<file path="src/rtl/spi_reg_pkg.sv">
// Shared state encoding, frame geometry and command-byte helper for spi_reg_master.
package spi_reg_pkg;

  localparam int unsigned ADDR_W        = 2;
  localparam int unsigned CMD_RD_BIT    = 7;
  localparam int unsigned WR_CYCLES     = 16;
  localparam int unsigned RD_CYCLES     = 24;
  localparam int unsigned RD_DATA_START = 17;

  typedef enum logic [2:0] {
    ST_IDLE  = 3'd0,
    ST_SETUP = 3'd1,
    ST_SHIFT = 3'd2,
    ST_HOLD  = 3'd3,
    ST_DONE  = 3'd4,
    ST_GUARD = 3'd5
  } spi_state_e;

  function automatic logic [7:0] build_cmd(input logic write, input logic [ADDR_W-1:0] addr);
    logic [7:0] cmd;
    cmd             = '0;
    cmd[CMD_RD_BIT] = ~write;
    cmd[ADDR_W-1:0] = addr;
    return cmd;
  endfunction

endpackage

</file>
<file path="src/rtl/spi_reg_master_if.sv">
// Request/response handshake between a register client and spi_reg_master.
interface spi_reg_master_if;
  import spi_reg_pkg::*;

  logic              req_valid;
  logic              req_ready;
  logic              req_write;
  logic [ADDR_W-1:0] req_addr;
  logic [7:0]        req_wdata;
  logic              rsp_valid;
  logic [7:0]        rsp_rdata;

  modport master (
    output req_valid, req_write, req_addr, req_wdata,
    input  req_ready, rsp_valid, rsp_rdata
  );

  modport slave (
    input  req_valid, req_write, req_addr, req_wdata,
    output req_ready, rsp_valid, rsp_rdata
  );

endinterface

</file>
<file path="src/rtl/spi_clk_tick.sv">
// Half-period tick generator: one-clk tick every HALF_DIV clk while not held clear.
module spi_clk_tick #(
  parameter int unsigned HALF_DIV = 2
) (
  input  logic clk,
  input  logic rst,
  input  logic clear,
  output logic tick
);

  localparam logic [7:0] DIV_LAST = 8'(HALF_DIV - 1);

  logic [7:0] div_cnt;

  assign tick = !clear && (div_cnt == DIV_LAST);

  always_ff @(posedge clk) begin
    if (rst || clear || tick) div_cnt <= '0;
    else                      div_cnt <= div_cnt + 8'd1;
  end

endmodule

</file>
<file path="src/rtl/spi_reg_master.sv">
// SPI register master (CPOL=0, mosi launched on rising sclk, sampled on falling).
// Define SPIM_CS_GUARD_EN to add a GUARD state keeping cs high 2*HALF_DIV clk before DONE.
module spi_reg_master
  import spi_reg_pkg::*;
#(
  parameter int unsigned HALF_DIV = 2
) (
  input  logic                    clk,
  input  logic                    rst,
  spi_reg_master_if.slave         reg_if,
  output logic                    sclk,
  output logic                    mosi,
  input  logic                    miso,
  output logic                    cs
);

  spi_state_e  state;
  logic        tick;
  logic        tick_clr;
  logic        accept;
  logic        wr_q;
  logic [15:0] tx_sr;
  logic [7:0]  rx_sr;
  logic [4:0]  cyc_cnt;
  logic [4:0]  cyc_nxt;
  logic        last_cycle;
  logic [7:0]  cmd_byte;
`ifdef SPIM_CS_GUARD_EN
  logic        guard_half;
`endif

  assign reg_if.req_ready = (state == ST_IDLE);
  assign accept           = reg_if.req_valid && reg_if.req_ready;
  assign tick_clr         = (state == ST_IDLE) || (state == ST_DONE);
  assign cyc_nxt          = cyc_cnt + 5'd1;
  assign last_cycle       = (cyc_nxt == (wr_q ? 5'(WR_CYCLES) : 5'(RD_CYCLES)));
  assign cmd_byte         = build_cmd(reg_if.req_write, reg_if.req_addr);

  spi_clk_tick #(.HALF_DIV(HALF_DIV)) u_tick (
    .clk  (clk),
    .rst  (rst),
    .clear(tick_clr),
    .tick (tick)
  );

  always_ff @(posedge clk) begin
    if (rst) begin
      state            <= ST_IDLE;
      sclk             <= 1'b0;
      mosi             <= 1'b0;
      cs               <= 1'b1;
      wr_q             <= 1'b0;
      tx_sr            <= '0;
      rx_sr            <= '0;
      cyc_cnt          <= '0;
      reg_if.rsp_valid <= 1'b0;
      reg_if.rsp_rdata <= '0;
`ifdef SPIM_CS_GUARD_EN
      guard_half       <= 1'b0;
`endif
    end else begin
      reg_if.rsp_valid <= 1'b0;
      case (state)
        ST_IDLE: begin
          if (accept) begin
            // Command bit 7 goes out in SETUP; the rest queue behind it, zero-padded for reads.
            wr_q    <= reg_if.req_write;
            cs      <= 1'b0;
            mosi    <= cmd_byte[7];
            tx_sr   <= {cmd_byte[6:0], (reg_if.req_write ? reg_if.req_wdata : 8'h00), 1'b0};
            rx_sr   <= '0;
            cyc_cnt <= '0;
            state   <= ST_SETUP;
          end
        end
        ST_SETUP: begin
          if (tick) state <= ST_SHIFT;
        end
        ST_SHIFT: begin
          if (tick) begin
            if (!sclk) begin
              sclk <= 1'b1;
              if (cyc_cnt != 5'd0) begin
                mosi  <= tx_sr[15];
                tx_sr <= {tx_sr[14:0], 1'b0};
              end
            end else begin
              sclk    <= 1'b0;
              cyc_cnt <= cyc_nxt;
              if (!wr_q && (cyc_nxt >= 5'(RD_DATA_START))) rx_sr <= {rx_sr[6:0], miso};
              if (last_cycle) state <= ST_HOLD;
            end
          end
        end
        ST_HOLD: begin
          if (tick) begin
            cs   <= 1'b1;
            mosi <= 1'b0;
`ifdef SPIM_CS_GUARD_EN
            guard_half <= 1'b0;
            state      <= ST_GUARD;
`else
            reg_if.rsp_valid <= 1'b1;
            reg_if.rsp_rdata <= rx_sr;
            state            <= ST_DONE;
`endif
          end
        end
`ifdef SPIM_CS_GUARD_EN
        ST_GUARD: begin
          if (tick) begin
            if (guard_half) begin
              reg_if.rsp_valid <= 1'b1;
              reg_if.rsp_rdata <= rx_sr;
              state            <= ST_DONE;
            end else begin
              guard_half <= 1'b1;
            end
          end
        end
`endif
        ST_DONE: state <= ST_IDLE;
        default: state <= ST_IDLE;
      endcase
    end
  end

endmodule

</file>
<file path="src/flat_wrapper.sv">
// flat-port wrapper written by rule: the top's interface ports become plain ports
module spi_reg_master_flat import spi_reg_pkg::*;
#(
  parameter int unsigned HALF_DIV = 2
)
  (clk, rst, sclk, mosi, miso, cs, reg_if_req_valid, reg_if_req_write, reg_if_req_addr, reg_if_req_wdata, reg_if_req_ready, reg_if_rsp_valid, reg_if_rsp_rdata);
  spi_reg_master_if reg_if_i ();
  input  logic clk;
  input  logic rst;
  output logic sclk;
  output logic mosi;
  input  logic miso;
  output logic cs;
  input wire logic [$bits(reg_if_i.req_valid)-1:0] reg_if_req_valid;
  input wire logic [$bits(reg_if_i.req_write)-1:0] reg_if_req_write;
  input wire logic [$bits(reg_if_i.req_addr)-1:0] reg_if_req_addr;
  input wire logic [$bits(reg_if_i.req_wdata)-1:0] reg_if_req_wdata;
  output wire logic [$bits(reg_if_i.req_ready)-1:0] reg_if_req_ready;
  output wire logic [$bits(reg_if_i.rsp_valid)-1:0] reg_if_rsp_valid;
  output wire logic [$bits(reg_if_i.rsp_rdata)-1:0] reg_if_rsp_rdata;
  assign reg_if_i.req_valid = reg_if_req_valid;
  assign reg_if_i.req_write = reg_if_req_write;
  assign reg_if_i.req_addr = reg_if_req_addr;
  assign reg_if_i.req_wdata = reg_if_req_wdata;
  assign reg_if_req_ready = reg_if_i.req_ready;
  assign reg_if_rsp_valid = reg_if_i.rsp_valid;
  assign reg_if_rsp_rdata = reg_if_i.rsp_rdata;
  spi_reg_master #(.HALF_DIV(HALF_DIV)) u_core (.clk(clk), .rst(rst), .reg_if(reg_if_i), .sclk(sclk), .mosi(mosi), .miso(miso), .cs(cs));
endmodule
</file>
<file path="config.mk">
export PLATFORM = ihp-sg13g2
export DESIGN_NAME = spi_reg_master_flat
export DESIGN_NICKNAME = d
export VERILOG_FILES = /design/src/rtl/spi_reg_pkg.sv /design/src/rtl/spi_reg_master_if.sv /design/src/rtl/spi_clk_tick.sv /design/src/rtl/spi_reg_master.sv /design/src/flat_wrapper.sv
export SDC_FILE = /design/constraint.sdc
export NUM_CORES = 1
export LEC_CHECK = 0
export BUFFER_PORTS_ARGS = -buffer_cell sg13g2_buf_2
export CORE_ASPECT_RATIO = 1.75
export CORE_MARGIN = 20
export CORE_UTILIZATION = 58
export DETAILED_ROUTE_END_ITERATION = 8
export PLACE_DENSITY = 0.81
export SYNTH_ARGS = -nofsm -noshare
export SYNTH_HDL_FRONTEND = slang
export SYNTH_SLANG_ARGS = --single-unit
export TNS_END_PERCENT = 5
</file>
<file path="constraint.sdc">
create_clock -name clk -period 1.6 [get_ports clk]
set_input_delay 0 -clock clk [delete_from_list [all_inputs] [get_ports clk]]
set_output_delay 0 -clock clk [all_outputs]
set_load 0.005 [all_outputs]
</file>
* Word-level counts from Yosys, hierarchy flattened
Cells that the tools add are included.
W data, S select, Z words.
** Storage, ports and cells
- Input port bits :: 15
- Word-level logic and storage cells :: 88
- Register bits after elaboration :: 53
- Output and inout port bits :: 13
** Operators by class
- Muxes and demuxes :: 34
- $lt $le $gt $ge :: 1
- Equal/unequal tests :: 15
- Add/subtract/negate cells :: 2
- Bitwise logic cells :: 2
- Reductions and logical operators :: 23
** Operator list (number)
- $mux W16 :: 4
- $mux W8 :: 5
- $pmux W16 S2 :: 1
- $mux W3 :: 6
- $pmux W8 S2 :: 1
- $mux W5 :: 3
- $pmux W3 S4 :: 1
- $reduce_and A6 Y1 :: 2
- $ne A2 B2 Y1 const B :: 5
- $pmux W5 S2 :: 1
- $reduce_and A5 Y1 :: 2
- $mux W1 :: 9
- $add A8 B1 Y8 const B :: 1
- $eq A8 B1 Y1 const B :: 1
- $ne A2 B1 Y1 const B :: 4
- $eq A3 B2 Y1 const B :: 2
- $reduce_and A2 Y1 :: 3
- $add A5 B1 Y5 const B :: 1
- $eq A5 B5 Y1 :: 1
- $ge A5 B5 Y1 const B :: 1
- $reduce_bool A5 Y1 :: 1
- $mux W4 :: 1
- $reduce_and A4 Y1 :: 1
- $reduce_bool A2 Y1 :: 2
- 12 further kinds :: 18

* Logic depth before layout (Yosys ltp)
Gate-level depths: netlist of run 1.
- Depth in word-level cells :: 7
- Gate-level depth with buffers :: 8

* Hierarchy
From an unflattened synthesis of run 1, not the netlist that was laid out.
** Second synthesis, totals
- Cells, all modules :: 322
- Area total of the unflattened synthesis :: 5171.0 µm²
** Modules (own cells, without submodules)
- spi_reg_master :: area an instance 4418.0 µm², cells an instance 280, sequential area each 2155.5 µm², instances 1
- spi_clk_tick :: area an instance 753.0 µm², cells an instance 42, sequential area each 391.9 µm², instances 1

* Least setup slack after synthesis of run 1
No wires, ideal clock.
- Path kind :: flip-flop to flip-flop
- From :: register u_core.u_tick.div_cnt[5]
- To :: register u_core.tx_sr[7]
- Cell stages (with the launch flop) :: 9
- Setup slack :: 424 ps
- Clock period less this slack :: 1176 ps
- Data arrival time :: 1050 ps
- Required time :: 1474 ps
- Cells stage by stage :: dfrbpq_1 -> nor4_2 -> nand3_1 -> buf_4 -> or3_1 -> buf_4 -> buf_8 -> a221oi_1 -> nor3_1
** Between the ends
- Cells in the longest elaborated chain, start to end :: 4
** Ends and longest elaborated chain
- start, declared :: RTL line spi_clk_tick.sv:13 : logic [7:0] div_cnt;
- start signal, assigned :: RTL line spi_clk_tick.sv:19 : else div_cnt <= div_cnt + 8'd1;
- $eq A8 B1 Y1 :: RTL line spi_clk_tick.sv:15 : assign tick = !clear && (div_cnt == DIV_LAST);
- $logic_and A1 B1 Y1 :: RTL line spi_clk_tick.sv:15
- $ne A2 B2 Y1 (no source line)
- $reduce_and A5 Y1 (no source line)
- end signal, assigned :: RTL line spi_reg_master.sv:70 : tx_sr <= {cmd_byte[6:0], (reg_if.req_write ? reg_if.req_wdata : 8'h00), 1'b0};
- end signal, assigned :: RTL line spi_reg_master.sv:85 : tx_sr <= {tx_sr[14:0], 1'b0};
- end, declared :: RTL line spi_reg_master.sv:22 : logic [15:0] tx_sr;
Every way passes these cells.
A chain may end at the register's enable or synchronous reset.

* Final worst setup path of run 1
- From :: register u_core.state[1]
- To :: register u_core.tx_sr[1]
** Between the ends
- Cells in the longest elaborated chain, start to end :: 6
- Elaborated cells on any way between the ends :: 14
- Those cells by class :: 6 x eq/ne; 1 x mux; 7 x reduce/logical
** Ends and longest elaborated chain
- start, declared :: RTL line spi_reg_master.sv:17 : spi_state_e state;
- start signal, assigned :: RTL line spi_reg_master.sv:48 : state <= ST_IDLE;
- start signal, assigned :: RTL line spi_reg_master.sv:73 : state <= ST_SETUP;
- start signal, assigned :: RTL line spi_reg_master.sv:77 : if (tick) state <= ST_SHIFT;
- $eq A3 B3 Y1 or $logic_not A3 Y1 (tied branches) :: RTL line spi_reg_master.sv:34, spi_reg_master.sv:32, spi_reg_master.sv:63
- $logic_or A1 B1 Y1 :: RTL line spi_reg_master.sv:34 : assign tick_clr = (state == ST_IDLE) || (state == ST_DONE);
- $logic_not A1 Y1 :: RTL line spi_clk_tick.sv:15
- $logic_and A1 B1 Y1 :: RTL line spi_clk_tick.sv:15
- $ne A2 B2 Y1 (no source line)
- $reduce_and A5 Y1 (no source line)
Parallel ways exist; a longest one is shown, timed or not.

==> results of run 1 <==
-- cell usage after synthesis --
cell	number	share of area
dfrbpq_1	52	0.53
nand2_1	29	0.044
nor3_1	27	0.051
a21oi_1	26	0.049
nor2_1	17	0.026
nand3_1	16	0.030
buf_1	13	0.020
nor2b_1	13	0.024
and2_1	11	0.021
mux2_1	11	0.041
a221oi_1	9	0.027
and3_1	8	0.021
o21ai_1	8	0.015
inv_1	5	0.0056
xnor2_1	5	0.015
xor2_1	4	0.012
buf_4	3	0.0090
buf_8	3	0.015
and4_1	2	0.0060
nand3b_1	2	0.0053
nand4_1	2	0.0045
nor4_2	2	0.0090
a22oi_1	1	0.0023
nand2_2	1	0.0023
nand2b_1	1	0.0019
nor2_2	1	0.0023
nor3_2	1	0.0034
or2_1	1	0.0019
or3_1	1	0.0026
or4_1	1	0.0030
tiehi	1	0.0015
-- layout make-up --
cell class,count,area [µm²],area share
Timing Repair Buffer,56,494,0.0877
Sequential cell,52,2550,0.453
Clock buffer,9,131,0.0232
Tie cell,52,377,0.0671
Inverter,5,27.2,0.00484
Clock inverter,4,21.8,0.00387
Multi-Input combinational cell,200,2030,0.360
-- worst reg2reg max path: cells and delay by family (launching register included) --
family / cells / stage delay, ns
compound gates: 1 / 0.08
flops: 1 / 0.22
simple gates: 2 / 0.23
buf+inv: 4 / 0.80
-- stage by stage --
step / worst slack, ns / instance area (µm²)
floorplan: 0.424 / 5190
global placement: 0.272 / 5420
detailed placement: 0.209 / 5420
CTS: 0.0466 / 5620
global route: 0.0324 / 5630
finish: 0.128 / 5630
-- metal layers --
layer   part of all wire  up-vias  global-route usage
Metal2              0.60      996               0.202
Metal1                 -     1161                   -
Metal4             0.030        0                   0
Metal5                 0        -                   0
Metal3              0.37       49              0.0878
-- power by group --
part | internal, W | total, W | switching (W)
sequential | 0.00179 | 0.00180 | 0.0000151
clock | 0.000215 | 0.000489 | 0.000274
combinational | 0.0000673 | 0.000161 | 0.0000940
total | 0.00207 | 0.00245 | 0.000383
-- sequential cells by signal, indices dropped and copies added, names as in the netlist --
signal                   cells
u_core.reg_if.rsp_valid      1
u_core.state                 3
u_core.reg_if.rsp_rdata      8
u_core.cyc_cnt               5
u_core.wr_q                  1
u_core.rx_sr                 8
u_core.tx_sr                15
u_core.u_tick.div_cnt        8
u_core.sclk                  1
u_core.cs                    1
u_core.mosi                  1
-- kinds of logic (layout without fill, tap and decap cells) --
logic type,Yosys count,count (layout),synth area share
DFF,52,52,0.529
xor gates and xnor gates,9,9,0.0271
other,1,52,0.00151
AOI/OAI and AO/OA,44,44,0.0934
buffers and inverters,24,74,0.0490
muxes,11,11,0.0414
and+or+nand+nor,136,136,0.259
-- timing repair --
action                                  CTS  global route
setup buffers                             0             0
hold buffers                              3             0
hold endpoints to repair                  2             0
gates resized for setup                   0             3
endpoints found under the setup margin    0             1
-- path summary, 6_finish.rpt --
kind	to
hold / removal	u_core.rx_sr[0]
setup / recovery	u_core.tx_sr[1]
hold reg to reg	u_core.reg_if.rsp_rdata[3]
setup reg to reg	u_core.tx_sr[1]
==> impl_metrics.py, run 1 <==
metrics = {
    "cells_and_area": {
        "fin_cells": 378,
        "final_cell_mix": "tiehi (52), dfrbpq_1 (51), nand2_1 (29), buf_2 (29), nor3_1 (27)",
        "fin_nets": 391,
        "final_layout_size_suffix_gt1_frac": 0.119,
        "diodes": 0,
        "nFillCells": 404,
        "syn_to_final_growth_pct": 16.8,
        "post-route-util": 0.700,
        "final_common_cell": "tiehi",
    },
    "routing": {
        "dr.pass1.iters": 4,
        "avgViaCountPerCell": 5.84,
        "wirelength_mm": 8.09,
        "first_iter_violations": 179,
        "drtAntennaViolNets": 0,
        "wl_per_cell_um": 21.4,
        "vias": 2206,
        "dr_wl_metal4_um": 240,
        "dr_wl_metal3_mm": 3.02,
        "drc": 0,
        "wl_metal2_mm": 4.82,
    },
    "worst_setup_path": {
        "cp_num_buf_inv": 4,
        "reg2reg_slack_ns": 0.13,
        "critical_path_class": "flop to flop",
        "crit_family": "buffers and inverters",
        "reg2reg_from": "u_core.state[1]",
        "slowest_delay_ns": 0.40,
        "critical_path_depth": 7,
        "critPathCaptureType": "flop",
        "path_cells": "buf_1 -> nand2_1 -> buf_2 -> buf_2 -> nand4_1 -> dlygate4sd3_1 -> a21oi_1",
        "critPathLaunch": "u_core.state[1]",
        "cp.required_ns": 1.70,
        "crit_slowest_cell": "dlygate4sd3_1",
        "rr_worst_depth": 7,
        "crit_path_max_fanout": 7,
        "worst_setup_path_start_kind": "flop",
        "crit_top_cell": "buf_2",
        "arrival_ns": 1.57,
    },
    "power": {
        "ir_worst_vdd_v": 0.00463,
        "p_total_w": 0.00245,
        "leakagePower_nw": 172,
        "cellPowerDensity_nw_per_um2": 436,
    },
    "synth": {
        "syn-cell-area_um2": 4820,
        "yosys_warnings": 1,
        "synth_cell_types": 31,
        "synth-seq-cells": 52,
        "syn_inst": 277,
        "syn_area_per_cell_um2": 17.4,
        "yosysSeqAreaShare": 0.529,
    },
    "clock_tree": {
        "clkSinkCount": 52,
        "cts_buffer_depth": 2,
        "cts_buffers": 9,
        "cts-htree-levels": 3,
        "clk_pin_slew_worst_paths_ns": 0.05,
        "clockRootBuffer": "buf_4",
        "cts_tree": "built",
        "clkLatencyLatePin_ns": 0.23,
    },
    "floorplanning": {
        "io_pins": 28,
        "die_h_um": 161,
        "rows": 31,
        "core_area_um2": 8040,
        "taps": 0,
        "fp.dieW_um": 109,
        "dieArea_um2": 17500,
        "start_util": 0.599,
    },
    "placed_design": {
        "port-buffer-count": 27,
        "gp_congestion": 0.516,
        "dp_hpwl_mm": 6.43,
        "place_inst": 362,
    },
    "status": {
        "outcome": "complete, no violations",
    },
    "timing": {
        "post-route-period-util": 0.920,
        "tightest_slew_ns": 0.250,
        "max_slew_margin": 0.900,
        "rsz0062_at_grt": "no",
        "drv_fanout": 0,
        "fin_skew_ns": 0.00530,
        "fmax_mhz": 679,
        "period_minus_slack_ns": 1.47,
        "fin_tns_setup_ns": 0,
        "holdWs_ns": 0.0300,
        "slew_viol_final": 0,
        "setup_violations": 0,
        "hold_violations": 0,
    },
    "worst_hold_path": {
        "hold_path_depth": 4,
        "hp-start": "miso",
        "hp-class": "primary input to flop",
    },
    "grt": {
        "grt_max_degree": 9,
        "first_global_vias": 2118,
        "antenna_found_initial": 0,
        "track_usage": 0.0685,
        "grt_pass1_wl_mm": 13.4,
        "gr-total-overflow": 0,
    },
    "run": {
        "cap_violations": 0,
    },
}
No activity file was read; power rests on OpenSTA's default activity.
==> run 2: changes to the inputs <==
- CORE_UTILIZATION: 58 -> 59
- PLACE_DENSITY: 0.81 -> 0.82
- SYNTH_HIERARCHICAL: not set -> 1
==> impl_metrics.py, run 2 <==
metrics = {
    "cells_and_area": {
        "final_cell_mix": "tiehi (52), dfrbpq_1 (51), nand3_1 (44)",
        "final_layout_size_suffix_gt1_frac": 0.128,
        "final_common_cell": "tiehi",
        "largest_reg_flops": 15,
        "syn_to_final_growth_pct": 17.3,
        "largest-register": "u_core/tx_sr",
        "seqCellArea_um2": 2550,
        "post-route-util": 0.711,
        "nFillCells": 428,
        "fin_nets": 442,
        "diodes": 0,
        "multi_input_area_um2": 2330,
        "fin_area_um2": 6070,
    },
    "floorplanning": {
        "io_pins": 28,
        "rows": 32,
        "taps": 0,
        "die_h_um": 164,
        "dieArea_um2": 18100,
        "start_util": 0.606,
        "fp.dieW_um": 111,
        "core_area_um2": 8530,
    },
    "worst_setup_path": {
        "cp.required_ns": 1.71,
        "critical_path_class": "flop to flop",
        "crit_path_max_fanout": 6,
        "arrival_ns": 1.62,
        "critPathCaptureType": "flop",
        "worst_setup_path_start_kind": "flop",
    },
    "placed_design": {
        "dp_slack_ns": 0.0251,
        "port-buffer-count": 27,
        "gp_congestion": 0.476,
        "placed_area_um2": 5820,
        "dp_hpwl_mm": 7.37,
    },
    "grt": {
        "grt_pass1_wl_mm": 15.5,
        "gr-total-overflow": 0,
        "first_global_vias": 2488,
        "antenna_found_initial": 0,
        "grt_max_degree": 9,
        "track_usage": 0.0768,
    },
    "timing": {
        "slew_viol_final": 0,
        "max_slew_margin": 0.858,
        "fin_skew_ns": 0.00554,
        "fmax_mhz": 660,
        "drv_fanout": 0,
        "tightest_slew_ns": 0.356,
        "hold_violations": 0,
        "setup_violations": 0,
        "fin_tns_setup_ns": 0,
        "setup_ws_ns": 0.0856,
        "period_minus_slack_ns": 1.51,
        "rsz0062_at_grt": "no",
        "post-route-period-util": 0.947,
    },
    "clock_tree": {
        "clk_pin_slew_worst_paths_ns": 0.05,
        "clkSinkCount": 52,
        "clockRootBuffer": "buf_4",
        "cts_buffer_depth": 2,
        "clkLatencyLatePin_ns": 0.23,
        "cts-htree-levels": 3,
        "cts_tree": "built",
        "cts_buffers": 9,
    },
    "routing": {
        "dr.pass1.iters": 4,
        "wl_per_cell_um": 22.1,
        "drtAntennaViolNets": 0,
        "first_iter_violations": 245,
        "avgViaCountPerCell": 5.98,
        "wirelength_mm": 9.50,
        "vias": 2565,
        "drc": 0,
    },
    "power": {
        "switchingPower_w": 0.000374,
        "p_total_w": 0.00242,
        "clkPwrFrac": 0.204,
        "p_int_w": 0.00205,
        "cellPowerDensity_nw_per_um2": 399,
        "power_frac_seq": 0.737,
        "swShare": 0.154,
        "power_frac_comb": 0.059,
        "leakagePower_nw": 176,
        "ir_worst_vdd_v": 0.00335,
    },
    "synth": {
        "syn_area_per_cell_um2": 16.1,
        "yosys.area.top_type": "dfrbpq_1",
        "synth.area.top_cells": "dfrbpq_1 (49%), nand3_1 (7.7%), a21oi_1 (6.0%)",
        "yosysSeqAreaShare": 0.493,
        "synthTopCellsByCount": "dfrbpq_1 (52), nand3_1 (44), a21oi_1 (34), nand2_1 (34), nor2b_1 (22)",
        "syn-cell-area_um2": 5170,
        "synth_cell_types": 33,
        "yosys_warnings": 5,
        "synthDominantCellAreaShare": 0.493,
        "synth-seq-cells": 52,
        "synthFlopType": "dfrbpq_1",
        "syn_inst": 322,
        "synth.most_common_cell": "dfrbpq_1",
    },
    "worst_hold_path": {
        "hp-class": "primary input to flop",
    },
    "run": {
        "cap_violations": 0,
    },
    "status": {
        "outcome": "complete, no violations",
    },
}
run 2: changes by cell type after synthesis, moves of 4 or more:
| cell | delta |
|---|---|
| a21o_1 | +6 |
| nor2b_1 | +9 |
| inv_1 | +4 |
| nor3_1 | -21 |
| o21ai_1 | +11 |
| and3_1 | -6 |
| a221oi_1 | -4 |
| nand2_1 | +5 |
| nand3_1 | +28 |
| a21oi_1 | +8 |
run 2: path summary, 6_finish.rpt:
| kind | cells past startpoint | startpoint | slack, ns | end |
|---|---|---|---|---|
| setup / recovery | 8 | u_core/u_tick/div_cnt[5] | 0.09 | u_core/rx_sr[3] |
| hold / removal | 4 | reg_if_req_wdata[0] | 0.05 | u_core/tx_sr[1] |
| setup reg to reg | 8 | u_core/u_tick/div_cnt[5] | 0.09 | u_core/rx_sr[3] |
| hold reg to reg | 2 | u_core/rx_sr[2] | 0.30 | u_core/reg_if.rsp_rdata[2] |
run 2: worst max-delay path, cell delays in order, from the launching register on:
cell	delay (ns)
dfrbpq_1	0.20
nor4_2	0.17
and4_1	0.20
nor2b_2	0.15
nand3_1	0.20
a21o_1	0.24
buf_4	0.12
nand2_1	0.04
nand3_1	0.08
run 2: power by group through the flow:
stage	clock network [W]	registers, W	logic, W
after floorplan	0	0.00181	0.0000997
after global placement	0	0.00181	0.000132
after detailed placement	0	0.00181	0.000135
after CTS	0.000506	0.00178	0.000138
after global routing	0.000545	0.00178	0.000158
final	0.000495	0.00178	0.000144
run 2: metal layers:
layer   vias up  track usage  share of wire  wire length, µm
Metal1     1313            -              -                -
Metal2     1144        0.243           0.59             5640
Metal3      104       0.0863           0.34             3260
Metal4        4      0.00109          0.061              578
Metal5        -            0         0.0024               23
run 2: cell families after synthesis:
logic type | share of synthesized area
other | 0.00281
and+or+nand+nor | 0.267
DFF | 0.493
xor gates and xnor gates | 0.0168
muxes | 0.0386
buffers and inverters | 0.0558
AOI/OAI and AO/OA | 0.126
run 2: layout make-up:
cell class,count,area share
repair buffers,67,0.101
multi-input cells,236,0.384
clock inverters,4,0.00359
tie cells,52,0.0622
clock buffers,9,0.0215
inverters,9,0.00807
flip-flops and latches,52,0.420
run 2: what timing repair did:
item,CTS,global route
setup buffers,1,4
resized for setup,0,7
hold buffers,1,0
pin swaps,1,3
endpoints found under the setup margin,1,29
endpoints found under the hold margin,1,0
run 2: per-stage QoR:
step,hold WS (ns),instances
2_1_floorplan,0.118,372
3_3_place_gp,0.201,410
3_5_place_dp,0.208,410
4_1_cts,0.0458,425
5_1_grt,0.0375,429
6_report,0.0526,429
==> run 3: changes to the inputs <==
- ABC_AREA: not set -> 1
- CORE_UTILIZATION: 59 -> 58
- PLACE_DENSITY: 0.82 -> 0.81
==> impl_metrics.py, run 3 <==
metrics = {
    "clock_tree": {
        "clkSinkCount": 52,
        "cts_tree": "built",
        "clkLatencyLatePin_ns": 0.23,
        "clockRootBuffer": "buf_4",
        "clk_pin_slew_worst_paths_ns": 0.05,
        "cts_buffers": 9,
        "cts-htree-levels": 3,
        "cts_buffer_depth": 2,
    },
    "synth": {
        "synthDominantCellAreaShare": 0.548,
        "syn_area_per_cell_um2": 15.6,
        "synthTopCellsByCount": "dfrbpq_1 (52), a21oi_1 (37), nor2_1 (37)",
        "yosys_warnings": 5,
        "syn_inst": 298,
        "synth.most_common_cell": "dfrbpq_1",
        "synth.area.top_cells": "dfrbpq_1 (55%), a21oi_1 (7.2%), nor2_1 (5.8%)",
        "synthFlopType": "dfrbpq_1",
        "synth_cell_types": 27,
        "yosys.area.top_type": "dfrbpq_1",
        "synth-seq-cells": 52,
        "syn-cell-area_um2": 4650,
        "yosysSeqAreaShare": 0.548,
    },
    "worst_setup_path": {
        "crit_slowest_cell": "dfrbpq_1",
        "reg2reg_slack_ns": 0.1,
        "slowest_delay_ns": 0.23,
        "reg2reg_from": "u_core/u_tick/div_cnt[0]",
        "cp.required_ns": 1.71,
        "rr_endpoint": "u_core/rx_sr[0]",
        "path_cells": "inv_1 -> nor2_1 -> nand4_1 -> nor4_2 -> inv_1 -> o21ai_1 -> nand2_2 -> inv_2 -> nand2_2 -> buf_1 -> a21oi_1 -> nor3_1",
        "critical_path_class": "flop to flop",
        "rr_worst_depth": 12,
        "crit_path_max_fanout": 6,
        "arrival_ns": 1.61,
        "worst_setup_path_start_kind": "flop",
        "critPathCaptureType": "flop",
    },
    "floorplanning": {
        "start_util": 0.610,
        "fp.dieW_um": 108,
        "rows": 30,
        "taps": 0,
        "die_h_um": 158,
        "dieArea_um2": 17100,
        "io_pins": 28,
        "core_area_um2": 7620,
    },
    "timing": {
        "post-route-period-util": 0.938,
        "fin_skew_ns": 0.00400,
        "tightest_slew_ns": 0.335,
        "drv_fanout": 0,
        "holdWs_ns": 0.0359,
        "fmax_mhz": 667,
        "max_slew_margin": 0.866,
        "setup_violations": 0,
        "period_minus_slack_ns": 1.50,
        "hold_violations": 0,
        "slew_viol_final": 0,
    },
    "worst_hold_path": {
        "hp-start": "reg_if_req_wdata[0]",
        "hold_end": "u_core/tx_sr[1]",
        "hold_path_depth": 4,
        "hp-class": "primary input to flop",
    },
    "run": {
        "cap_violations": 0,
    },
    "cells_and_area": {
        "largest_reg_flops": 15,
        "final_cell_mix": "dfrbpq_1 (52), tiehi (52), nor2_1 (37), a21oi_1 (37)",
        "syn_to_final_growth_pct": 19.5,
        "nFillCells": 381,
        "largest-register": "u_core/tx_sr",
        "final_layout_size_suffix_gt1_frac": 0.136,
        "fin_nets": 416,
        "diodes": 0,
        "fin_area_um2": 5560,
    },
    "placed_design": {
        "placed_area_um2": 5300,
        "port-buffer-count": 27,
        "dp_hpwl_mm": 5.93,
        "gp_congestion": 0.473,
    },
    "grt": {
        "first_global_vias": 1989,
        "grt_max_degree": 9,
        "use_metal2": 0.184,
        "grt_util_metal3": 0.0820,
        "metal4_usage": 0,
        "grt_pass1_wl_mm": 12.1,
        "grt_most_used_layer": "Metal2",
        "gr-total-overflow": 0,
        "antenna_found_initial": 0,
        "track_usage": 0.0644,
    },
    "status": {
        "outcome": "complete, no violations",
    },
    "routing": {
        "drc": 0,
        "vias": 2181,
        "wirelength_mm": 7.60,
        "dr.pass1.iters": 4,
        "avgViaCountPerCell": 5.41,
        "drtAntennaViolNets": 0,
        "first_iter_violations": 127,
        "wl_per_cell_um": 18.9,
    },
    "power": {
        "ir_worst_vdd_v": 0.00703,
        "cellPowerDensity_nw_per_um2": 644,
        "leakagePower_nw": 150,
    },
}
-- run 3: cell type report --
cell class | instances | area, µm² | area share
clock buffer | 9 | 131 | 0.0235
clock inverter | 4 | 21.8 | 0.00392
inverter | 31 | 181 | 0.0327
multi-input combinational | 202 | 1810 | 0.327
sequential | 52 | 2550 | 0.459
tie | 52 | 377 | 0.0679
timing repair buffer | 53 | 483 | 0.0869
-- run 3: worst max path at each step --
stage                     cells after the start                         end                      from  slack (ns)
after detailed placement                     12             u_core/tx_sr[6]  u_core/u_tick/div_cnt[0]        0.05
after global routing                          9  u_core/reg_if.rsp_rdata[6]  u_core/u_tick/div_cnt[0]       -0.03
after global placement                       12             u_core/tx_sr[7]  u_core/u_tick/div_cnt[0]        0.15
after floorplan                              12             u_core/rx_sr[5]  u_core/u_tick/div_cnt[0]        0.14
final                                        12             u_core/rx_sr[0]  u_core/u_tick/div_cnt[0]         0.1
after CTS                                    12             u_core/tx_sr[6]  u_core/u_tick/div_cnt[0]        0.03
-- run 3: repair_timing --
action / 4_1_cts / 5_1_grt
resized for setup: 0 / 4
hold buffers: 4 / 0
setup buffers: 0 / 3
endpoints found under the setup margin: 0 / 18
endpoints found under the hold margin: 4 / 0
-- run 3: per-layer routing --
layer   routed length (µm)  vias to the layer above
Metal5                   9                        -
Metal1                   -                     1189
Metal4                 337                        2
Metal3                2680                       65
Metal2                4580                      925
-- run 3: worst max-delay path: cells and delay by family (launching register included) --
family | cells | cell delay, ns
AO/OA/AOI/OAI | 2 | 0.22
buffers and inverters | 4 | 0.35
flip-flops | 1 | 0.23
AND/OR/NAND/NOR | 6 | 0.58
-- run 3: cell families after synthesis --
logic type / count (synthesis) / synth area share
flops: 52 / 0.548
other cells: 2 / 0.00312
compound gates: 60 / 0.120
xor+xnor: 5 / 0.0156
buf+inv: 42 / 0.0609
simple gates: 137 / 0.252
-- run 3: power by group --
part	internal [W]	switching [W]	total (W)
clock	0.000215	0.000267	0.000482
sequential	0.00206	0.000111	0.00217
combinational	0.000349	0.000575	0.000923
-- run 3: metrics by stage --
stage / instances / TNS, ns / worst slack, ns / util / total power (W)
4_1_cts: 400 / 0 / 0.0277 / 0.724 / 0.00356
3_3_place_gp: 383 / 0 / 0.151 / 0.695 / 0.00304
5_1_grt: 403 / -0.0795 / -0.0291 / 0.729 / 0.00376
6_report: 403 / 0 / 0.0999 / 0.729 / 0.00358
2_1_floorplan: 348 / 0 / 0.145 / - / 0.00284
3_5_place_dp: 383 / 0 / 0.0518 / 0.695 / 0.00308
